<file path="src/rtl/day_count_scan.sv">
// Three-digit BCD day counter with prescaler, manual advance and a
// time-multiplexed display scanner feeding a downstream 7-segment decoder.
module day_count_scan #(
  parameter int TICKS_PER_DAY = 50_000_000,
  parameter int SCAN_DIV      = 50_000,
  parameter int MAX_DAY       = 365
) (
  input  logic       clk,
  input  logic       rst_n,
  input  logic       en,
  input  logic       adv,
  input  logic       clr,
  output logic [3:0] digit,
  output logic [2:0] anode,
  output logic       day_tick,
  output logic       wrap
);
  localparam int PW = (TICKS_PER_DAY > 2) ? $clog2(TICKS_PER_DAY) : 1;
  localparam int SW = (SCAN_DIV > 2) ? $clog2(SCAN_DIV) : 1;
  localparam logic [PW-1:0] PRE_LAST  = PW'(TICKS_PER_DAY - 1);
  localparam logic [SW-1:0] SCAN_LAST = SW'(SCAN_DIV - 1);
  localparam logic [3:0] MAX_H = 4'(MAX_DAY / 100);
  localparam logic [3:0] MAX_T = 4'((MAX_DAY / 10) % 10);
  localparam logic [3:0] MAX_O = 4'(MAX_DAY % 10);
  localparam logic [3:0] BLANK = 4'hF;
  localparam logic [1:0] SEL_ONES = 2'd0;
  localparam logic [1:0] SEL_TENS = 2'd1;
  localparam logic [1:0] SEL_HUND = 2'd2;

  logic [PW-1:0] pre_q, pre_d;
  logic [SW-1:0] scan_q, scan_d;
  logic [1:0]    sel_q, sel_d;
  logic [3:0]    hund_q, hund_d, tens_q, tens_d, ones_q, ones_d;
  logic [3:0]    digit_q, digit_d;
  logic [2:0]    anode_q, anode_d;
  logic          day_tick_q, day_tick_d, wrap_q, wrap_d;
  logic          tick, adv_int, at_max;

  always_comb begin
    pre_d = pre_q;
    tick  = 1'b0;
    if (en) begin
      if (pre_q == PRE_LAST) begin
        pre_d = '0;
        tick  = 1'b1;
      end else begin
        pre_d = pre_q + PW'(1);
      end
    end
    // tick and adv on the same cycle merge into a single increment
    adv_int    = tick | adv;
    at_max     = (hund_q == MAX_H) && (tens_q == MAX_T) && (ones_q == MAX_O);
    hund_d     = hund_q;
    tens_d     = tens_q;
    ones_d     = ones_q;
    day_tick_d = 1'b0;
    wrap_d     = 1'b0;
    if (clr) begin
      hund_d = '0;
      tens_d = '0;
      ones_d = '0;
      pre_d  = '0;
    end else if (adv_int) begin
      day_tick_d = 1'b1;
      if (at_max) begin
        hund_d = '0;
        tens_d = '0;
        ones_d = '0;
        wrap_d = 1'b1;
      end else if (ones_q != 4'd9) begin
        ones_d = ones_q + 4'd1;
      end else begin
        ones_d = '0;
        if (tens_q != 4'd9) begin
          tens_d = tens_q + 4'd1;
        end else begin
          tens_d = '0;
          hund_d = hund_q + 4'd1;
        end
      end
    end
  end

  always_comb begin
    scan_d = scan_q + SW'(1);
    sel_d  = sel_q;
    if (scan_q == SCAN_LAST) begin
      scan_d = '0;
      sel_d  = (sel_q == SEL_HUND) ? SEL_ONES : sel_q + 2'd1;
    end
    // anode and digit come from the same sel so they always move together
    case (sel_q)
      SEL_ONES: begin
        anode_d = 3'b110;
        digit_d = ones_q;
      end
      SEL_TENS: begin
        anode_d = 3'b101;
        digit_d = ((hund_q == 4'd0) && (tens_q == 4'd0)) ? BLANK : tens_q;
      end
      default: begin
        anode_d = 3'b011;
        digit_d = (hund_q == 4'd0) ? BLANK : hund_q;
      end
    endcase
  end

  always_ff @(posedge clk or negedge rst_n) begin
    if (!rst_n) begin
      pre_q      <= '0;
      scan_q     <= '0;
      sel_q      <= SEL_ONES;
      hund_q     <= '0;
      tens_q     <= '0;
      ones_q     <= '0;
      digit_q    <= 4'h0;
      anode_q    <= 3'b110;
      day_tick_q <= 1'b0;
      wrap_q     <= 1'b0;
    end else begin
      pre_q      <= pre_d;
      scan_q     <= scan_d;
      sel_q      <= sel_d;
      hund_q     <= hund_d;
      tens_q     <= tens_d;
      ones_q     <= ones_d;
      digit_q    <= digit_d;
      anode_q    <= anode_d;
      day_tick_q <= day_tick_d;
      wrap_q     <= wrap_d;
    end
  end

  assign digit    = digit_q;
  assign anode    = anode_q;
  assign day_tick = day_tick_q;
  assign wrap     = wrap_q;
endmodule

</file>
<file path="config.mk">
export PLATFORM = ihp-sg13g2
export DESIGN_NAME = day_count_scan
export DESIGN_NICKNAME = d
export VERILOG_FILES = /design/src/rtl/day_count_scan.sv
export SDC_FILE = /design/constraint.sdc
export NUM_CORES = 1
export LEC_CHECK = 0
export ABC_AREA = 1
export ABC_CLOCK_PERIOD_IN_PS = 1400
export BUFFER_PORTS_ARGS = -buffer_cell sg13g2_buf_2
export CORE_MARGIN = 20
export CORE_UTILIZATION = 54
export DETAILED_ROUTE_END_ITERATION = 10
export PLACE_DENSITY = 0.75
export SYNTH_ARGS = -nofsm -noshare
export SYNTH_HDL_FRONTEND = slang
export SYNTH_SLANG_ARGS = --single-unit
</file>
<file path="constraint.sdc">
create_clock -name clk -period 1.4 [get_ports clk]
set_input_delay 0.07 -clock clk [delete_from_list [all_inputs] [get_ports clk]]
set_output_delay 0.07 -clock clk [all_outputs]
set_load 0.01 [all_outputs]
</file>
<file path="ihp-sg13g2_excerpts/config.mk">
# From ihp-sg13g2/config.mk (excerpt)
# A value set with ?= is a default, which the design's own settings replace.
export DONT_USE_CELLS += \
sg13g2_lgcp_1 \
sg13g2_sighold \
sg13g2_slgcp_1 \
sg13g2_dfrbp_2
export CORE_MARGIN ?= 17.5
export PLACE_DENSITY ?= 0.65
export MIN_ROUTING_LAYER    ?= Metal2
export MAX_ROUTING_LAYER    ?= Metal5
</file>
<file path="ihp-sg13g2_excerpts/tech.lef">
# From ihp-sg13g2/lef/sg13g2_tech.lef (excerpt)
LAYER Metal1
  TYPE ROUTING ;
  DIRECTION HORIZONTAL ;
  PITCH 0.42 ;
  WIDTH 0.16 ;
END Metal1
LAYER Metal2
  TYPE ROUTING ;
  DIRECTION VERTICAL ;
  PITCH 0.48 ;
  WIDTH 0.20 ;
END Metal2
LAYER Metal3
  TYPE ROUTING ;
  DIRECTION HORIZONTAL ;
  PITCH 0.42 ;
  WIDTH 0.20 ;
END Metal3
LAYER Metal4
  TYPE ROUTING ;
  DIRECTION VERTICAL ;
  PITCH 0.48 ;
  WIDTH 0.20 ;
END Metal4
LAYER Metal5
  TYPE ROUTING ;
  DIRECTION HORIZONTAL ;
  PITCH 0.42 ;
  WIDTH 0.20 ;
END Metal5
# From ihp-sg13g2/lef/sg13g2_stdcell.lef (excerpt)
SITE CoreSite
  CLASS CORE ;
  SIZE 0.48 BY 3.78 ;
END CoreSite
</file>
<file path="ihp-sg13g2_excerpts/setRC.tcl">
# From ihp-sg13g2/setRC.tcl (excerpt)
# Resistance in kohm and capacitance in pF, per um of wire. Final timing uses extracted values instead.
set_layer_rc -layer Metal2 -resistance 2.53519E-03 -capacitance 1.69121E-04
set_layer_rc -layer Metal3 -resistance 1.54329E-03 -capacitance 1.82832E-04
set_layer_rc -layer Metal4 -resistance 6.31424E-04 -capacitance 1.66454E-04
set_layer_rc -layer Metal5 -resistance 6.84051E-04 -capacitance 8.57431E-05
set_wire_rc -signal -resistance 2.07259E-03 -capacitance 1.73072E-04
set_wire_rc -clock -resistance 2.48603E-03 -capacitance 1.44812E-04
</file>
<file path="ihp-sg13g2_excerpts/cells.lib">
/* Parts of the Liberty data used for synthesis and timing (excerpt, values as in the source).
   Cells: for some kinds of gate, the type with the most instances after synthesis. It also covers
   part of the worst setup path after synthesis. Some of that path's arcs have their delay table, in
   full. Everything else is left out. */
/* ihp-sg13g2/lib/sg13g2_stdcell_typ_1p20V_25C.lib */
library (sg13g2_stdcell_typ_1p20V_25C) {
  delay_model : table_lookup;
  capacitive_load_unit (1,pf);
  leakage_power_unit : "1pW";
  time_unit : "1ns";
  voltage_unit : "1V";
  nom_temperature : 25;
  nom_voltage : 1.2;
  operating_conditions (sg13g2_stdcell_typ_1p20V_25C) {
    process : 1;
    temperature : 25;
    voltage : 1.2;
  }
  lu_table_template (TIMING_DELAY_7x7ds1) {
    variable_1 : input_net_transition;
    variable_2 : total_output_net_capacitance;
  }
  cell (sg13g2_dfrbpq_1) {
    area : 48.9888;
    cell_leakage_power : 510.516;
    pin (Q) {
      direction : "output";
      function : "IQ";
      max_capacitance : 0.3;
    }
    pin (CLK) {
      direction : "input";
      capacitance : 0.00276968;
    }
    pin (D) {
      direction : "input";
      capacitance : 0.00141962;
    }
    pin (RESET_B) {
      direction : "input";
      capacitance : 0.00508666;
    }
    ff (IQ,IQN) {
      clear : "RESET_B'";
      clocked_on : "CLK";
      next_state : "D";
    }
  }
  cell (sg13g2_inv_1) {
    area : 5.4432;
    cell_leakage_power : 63.0032;
    pin (Y) {
      direction : "output";
      function : "!(A)";
      max_capacitance : 0.3;
    }
    pin (A) {
      direction : "input";
      capacitance : 0.00286745;
    }
  }
  cell (sg13g2_nand2_1) {
    area : 7.2576;
    cell_leakage_power : 81.2456;
    pin (Y) {
      direction : "output";
      function : "!(A*B)";
      max_capacitance : 0.3;
      timing () {
        related_pin : "A";
        timing_sense : negative_unate;
        timing_type : combinational;
        cell_fall (TIMING_DELAY_7x7ds1) {
          index_1 ("0.0186, 0.0966, 0.174, 0.3294, 0.6408, 1.263, 2.5074");
          index_2 ("0.001, 0.0234, 0.039, 0.0648, 0.108, 0.18, 0.3");
          values ( \
            "0.0301493, 0.124142, 0.187883, 0.29313, 0.469409, 0.762919, 1.25192", \
            "0.0529312, 0.165599, 0.230177, 0.335584, 0.511926, 0.805905, 1.2946", \
            "0.0657727, 0.201198, 0.27019, 0.377409, 0.55381, 0.84744, 1.33675", \
            "0.083334, 0.257155, 0.338092, 0.455491, 0.636576, 0.930417, 1.41947", \
            "0.108238, 0.339725, 0.442995, 0.58445, 0.789091, 1.09727, 1.58804", \
            "0.142924, 0.458353, 0.594399, 0.778627, 1.03151, 1.38982, 1.91688", \
            "0.191579, 0.617376, 0.80621, 1.05328, 1.38733, 1.84044, 2.47157" \
          );
        }
      }
    }
    pin (A) {
      direction : "input";
      capacitance : 0.00288593;
    }
    pin (B) {
      direction : "input";
      capacitance : 0.00297812;
    }
  }
  cell (sg13g2_nor2_1) {
    area : 7.2576;
    cell_leakage_power : 82.9235;
    pin (Y) {
      direction : "output";
      function : "!(A+B)";
      max_capacitance : 0.3;
    }
    pin (A) {
      direction : "input";
      capacitance : 0.00304068;
    }
    pin (B) {
      direction : "input";
      capacitance : 0.00291906;
    }
  }
  cell (sg13g2_nor3_2) {
    area : 16.3296;
    pin (Y) {
      direction : "output";
      function : "!(A+B+C)";
      max_capacitance : 0.6;
      timing () {
        related_pin : "C";
        timing_sense : negative_unate;
        timing_type : combinational;
        cell_rise (TIMING_DELAY_7x7ds1) {
          index_1 ("0.0186, 0.0966, 0.174, 0.3294, 0.6408, 1.263, 2.5074");
          index_2 ("0.001, 0.0468, 0.078, 0.1296, 0.216, 0.36, 0.6");
          values ( \
            "0.0462979, 0.253526, 0.390759, 0.617562, 0.997037, 1.62928, 2.68308", \
            "0.0695274, 0.282839, 0.420789, 0.648393, 1.02916, 1.66096, 2.71514", \
            "0.0837911, 0.313448, 0.451341, 0.678827, 1.05892, 1.69223, 2.74592", \
            "0.103388, 0.372808, 0.514885, 0.74282, 1.1224, 1.75539, 2.80949", \
            "0.131708, 0.469908, 0.631673, 0.872589, 1.25616, 1.88833, 2.94145", \
            "0.171893, 0.606864, 0.806901, 1.08925, 1.50625, 2.1514, 3.20189", \
            "0.229713, 0.794729, 1.05377, 1.40776, 1.91268, 2.63493, 3.73142" \
          );
        }
      }
    }
    pin (A) {
      direction : "input";
      capacitance : 0.00575969;
    }
    pin (B) {
      direction : "input";
      capacitance : 0.0057518;
    }
    pin (C) {
      direction : "input";
      capacitance : 0.00557185;
    }
  }
  cell (sg13g2_o21ai_1) {
    area : 9.072;
    cell_leakage_power : 126.64;
    pin (Y) {
      direction : "output";
      function : "!((A1+A2)*B1)";
      max_capacitance : 0.3;
    }
    pin (A1) {
      direction : "input";
      capacitance : 0.00337155;
    }
    pin (A2) {
      direction : "input";
      capacitance : 0.0033406;
    }
    pin (B1) {
      direction : "input";
      capacitance : 0.00320963;
    }
  }
}
</file>
Cells and area after synthesis, for the excerpt's cell types
instances and area
  library cell      count  area of all instances (µm²)
  dfrbpq_1          65     3184.3
  inv_1             58     315.7
  nand2_1           55     399.2
  nor2_1            43     312.1
  o21ai_1           19     172.4
  nor3_2            2      32.7
  other types (19)  127    1297.1
  total             369    5713.4

Slew, load and delay along the worst setup path after synthesis
OpenSTA, ideal clock, no wires.

start of the path
  path kind = reg2reg
  launch clock arrival = 0.0000 ns

arcs
  library cell  arc       edge in and out  input transition (ns)  output load (pF)  arc delay (ns)  arrival at the output (ns)
  dfrbpq_1      CLK to Q  rise to rise     0.0000                 0.0144            0.1864          0.1864
  nand2_2       A to Y    rise to fall     0.0686                 0.0106            0.0650          0.2514
  nor2b_2       A to Y    fall to rise     0.0518                 0.0139            0.0796          0.3309
  nand2_2       A to Y    rise to fall     0.0795                 0.0116            0.0710          0.4019
  nor2b_2       A to Y    fall to rise     0.0563                 0.0141            0.0816          0.4835
  nand3_1       A to Y    rise to fall     0.0809                 0.0133            0.1444          0.6279
  nor2_2        B to Y    fall to rise     0.1378                 0.0118            0.1010          0.7289
  nand4_1       A to Y    rise to fall     0.0850                 0.0159            0.2022          0.9311
  nor3_2        C to Y    fall to rise     0.2092                 0.0140            0.1557          1.0868
  nand2_1       A to Y    rise to fall     0.1468                 0.0028            0.0718          1.1586
  nand2_1       A to Y    fall to rise     0.0518                 0.0029            0.0380          1.1966
  nand2_1       A to Y    rise to fall     0.0291                 0.0055            0.0524          1.2490
  nor2_2        B to Y    fall to rise     0.0449                 0.0014            0.0393          1.2883

at the end point
  arrival time = 1.2883 ns
  data required time = 1.2813 ns
  slack = -0.0070 ns

==> results.py <==
metrics = {
    "detailed_routing": {
        "detail_route.wl_per_cell_um": 20.0,
        "drt-total-wl_um": 9320,
        "vias": 2692,
        "drtAntennaViolNets": 0,
        "vias_per_cell": 5.78,
        "wl_metal2_um": 5070,
        "metal3_length_um": 3970,
        "dr.pass1.iters": 4,
        "wl_metal4_um": 264,
        "drc": 0,
        "dr.first_iter.drc_count": 154,
    },
    "timing": {
        "slew_violations": 0,
        "final.setup_skew_ns": 0.00595,
        "fmax_mhz": 751,
        "worst_pin_slew_ns": 0.309,
        "final.setup.tns_ns": 0,
        "min_period_ns": 1.33,
        "layout_setup_ws_ns": 0.0687,
        "final-hold-violation-count": 0,
        "slew_headroom_pct": 87.7,
        "drv_fanout": 1,
        "rsz0062_at_grt": "true",
        "setup_viol": 0,
        "post-route-period-util_pct": 95.1,
    },
    "worst_hold_path": {
        "min-delay-start": "adv",
        "hp-class": "in2reg",
    },
    "layout": {
        "stdcell_count": 466,
        "multi_input_area_um2": 2240,
        "seq_area_um2": 3200,
        "n_fill_cell": 501,
        "num_antenna_cells": 0,
        "num-nets-final": 458,
        "area_delta_synth_final_pct": 18.9,
        "utilization_pct": 67.6,
        "drive_gt1_share_pct": 14.6,
    },
    "power": {
        "leakage_uw": 0.238,
        "power.density_nw_per_um2": 663,
        "peakVddDrop_mv": 6.35,
        "p_total_uw": 4510,
    },
    "cts": {
        "clk_latency_ns": 0.33,
        "tritoncts": "done",
        "cts_made_buffers": 17,
        "cts-root-buf": "buf_4",
        "cts.sinks": 65,
        "clkSlewWorstSetupHoldPaths_ns": 0.03,
        "htree_levels": 4,
        "clock_path_buffers": 2,
    },
    "die": {
        "ioPinCount": 14,
        "die_area_um2": 20400,
        "tap_cells": 0,
        "die_width_um": 143,
        "start_util_pct": 56.9,
        "die_h_um": 143,
        "num_rows": 26,
        "coreArea_um2": 10000,
    },
    "worst_setup_path": {
        "worstPathRequired_ns": 1.62,
        "critPathKind": "reg2reg",
        "r2r-start": "pre_q[2]$_DFFE_PN0P_",
        "startpoint": "pre_q[2]$_DFFE_PN0P_",
        "crit_path_end_kind": "flop",
        "cp-start-kind": "flop",
        "crit_fanout": 5,
        "cp_data_arrival_time_ns": 1.55,
    },
    "synthesis": {
        "synth_cell_types": 25,
        "synthTopCellsByCount": "65 x dfrbpq_1, 58 x inv_1, 55 x nand2_1",
        "synth_nets": 374,
        "synth-seq-cells": 65,
        "yosys_warnings": 1,
        "syn_avg_cell_area_um2": 15.5,
        "synth_top_cell_by_area": "dfrbpq_1",
        "synth_ff_type": "dfrbpq_1",
        "synth_most_common_cell": "dfrbpq_1",
        "synthDominantCellAreaShare_pct": 55.7,
        "synthCells": 369,
        "synth.area.top_cells": "dfrbpq_1 56%, nand2_1 7.0%, inv_1 5.5%",
        "syn_area_um2": 5710,
        "synth-seq-area-share_pct": 55.7,
    },
    "outcome": {
        "violations": "max-fanout violations",
        "status": "finished with violations",
    },
    "global_routing": {
        "grt_overflow": 0,
        "grt_pass1_wl_um": 14700,
        "grt_max_degree": 17,
        "grt.total_usage_pct": 6.45,
        "antenna_found_initial": 0,
        "grt_pass1_vias": 2622,
    },
    "job": {
        "maxCapViolCount": 0,
    },
    "placement": {
        "place_worst_setup_slack_ns": -0.00162,
        "dp_cells": 414,
        "gp_congestion": 0.458,
        "hpwl_um": 6830,
        "port_buffers": 13,
    },
}
where the power goes:
group          total, uW  switching, uW  internal, uW
Clock               1440            552           892
Sequential          2720           44.1          2670
Combinational        346            220           126
Total               4510            816          3690
per-stage QoR:
stage | instance area [um2] | hold WS (ns)
after floorplan | 5710 | 0.129
after CTS | 6600 | 0.0436
after global placement | 6070 | 0.258
final | 6790 | 0.0472
after global routing | 6790 | 0.0623
after detailed placement | 6070 | 0.260
metal layers:
layer | GRT usage (%) | part of all wire (%)
Metal2 | 16.0 | 54
Metal3 | 10.4 | 43
Metal4 | 0 | 2.8
Metal5 | 0 | 0.14
worst max-delay path: stages, from the launching register on:
cell and delay [ns]:
dfrbpq_1 0.21, nand2_2 0.06, nor2_2 0.08, nand2_2 0.11
nor2_2 0.08, nand4_1 0.14, nor3_2 0.16, buf_1 0.11
nand4_1 0.09, nand2_1 0.05, nand2_1 0.05, nand2_1 0.04
nand2_1 0.04
cell families after synthesis:
kind of cell / count (synthesis) / synth area share [%]
AND/OR/NAND/NOR: 189 / 28.4
flip-flops: 65 / 55.7
buffers and inverters: 61 / 5.91
AO/OA/AOI/OAI: 44 / 7.40
XOR/XNOR: 9 / 2.29
multiplexers: 1 / 0.318
final timing paths:
check | end | depth (start not counted) | slack, ns
worst max-delay path | pre_q[25]$_DFFE_PN0P_ | 12 | 0.07
worst min register to register | scan_q[0]$_DFF_PN0_ | 1 | 0.26
min in group asynchronous | digit[0]$_DFF_PN0_ | 2 | 0.30
max in group asynchronous | sel_q[0]$_DFFE_PN0P_ | 4 | 0.66
worst min-delay path | wrap$_DFF_PN0_ | 5 | 0.05
worst max register to register | pre_q[25]$_DFFE_PN0P_ | 12 | 0.07
area by class of cell:
type | count | share of cell area [%]
flip-flops and latches | 65 | 47.1
multi-input cells | 243 | 33.0
repair buffers | 68 | 8.23
clock buffers | 17 | 5.77
inverters | 58 | 4.73
clock inverters | 15 | 1.20
placed cells by master (no fill, tap or decap), types with 3 or more instances in the layout:
cell	instances
xnor2_1	5
a21oi_1	18
a221oi_1	3
dfrbpq_2	8
a22oi_1	4
nor2b_1	9
nor2_1	39
buf_1	47
buf_2	17
nand2_1	50
inv_1	70
o21ai_1	19
nand3_1	18
dfrbpq_1	57
buf_8	16
nor3_1	27
xor2_1	4
nor2b_2	4
nand2_2	9
dlygate4sd3_1	3
inv_2	3
nor4_1	8
nand4_1	9
nor2_2	6
registers in the layout, summed over array words and instances, names as in the netlist:
| register | flops |
|---|---|
| day_tick | 1 |
| hund_q | 4 |
| sel_q | 2 |
| ones_q | 4 |
| digit | 4 |
| scan_q | 16 |
| anode | 3 |
| tens_q | 4 |
| pre_q | 26 |
| wrap | 1 |
timing repair:
| action | 4_1_cts | 5_1_grt |
|---|---|---|
| gates resized for setup | 1 | 24 |
| pin swaps | 0 | 15 |
| hold endpoints to repair | 4 | 0 |
| setup buffers | 0 | 17 |
| setup endpoints to repair | 1 | 21 |
| hold buffers | 3 | 0 |
Note: power is estimated with default switching activity, not from simulation.
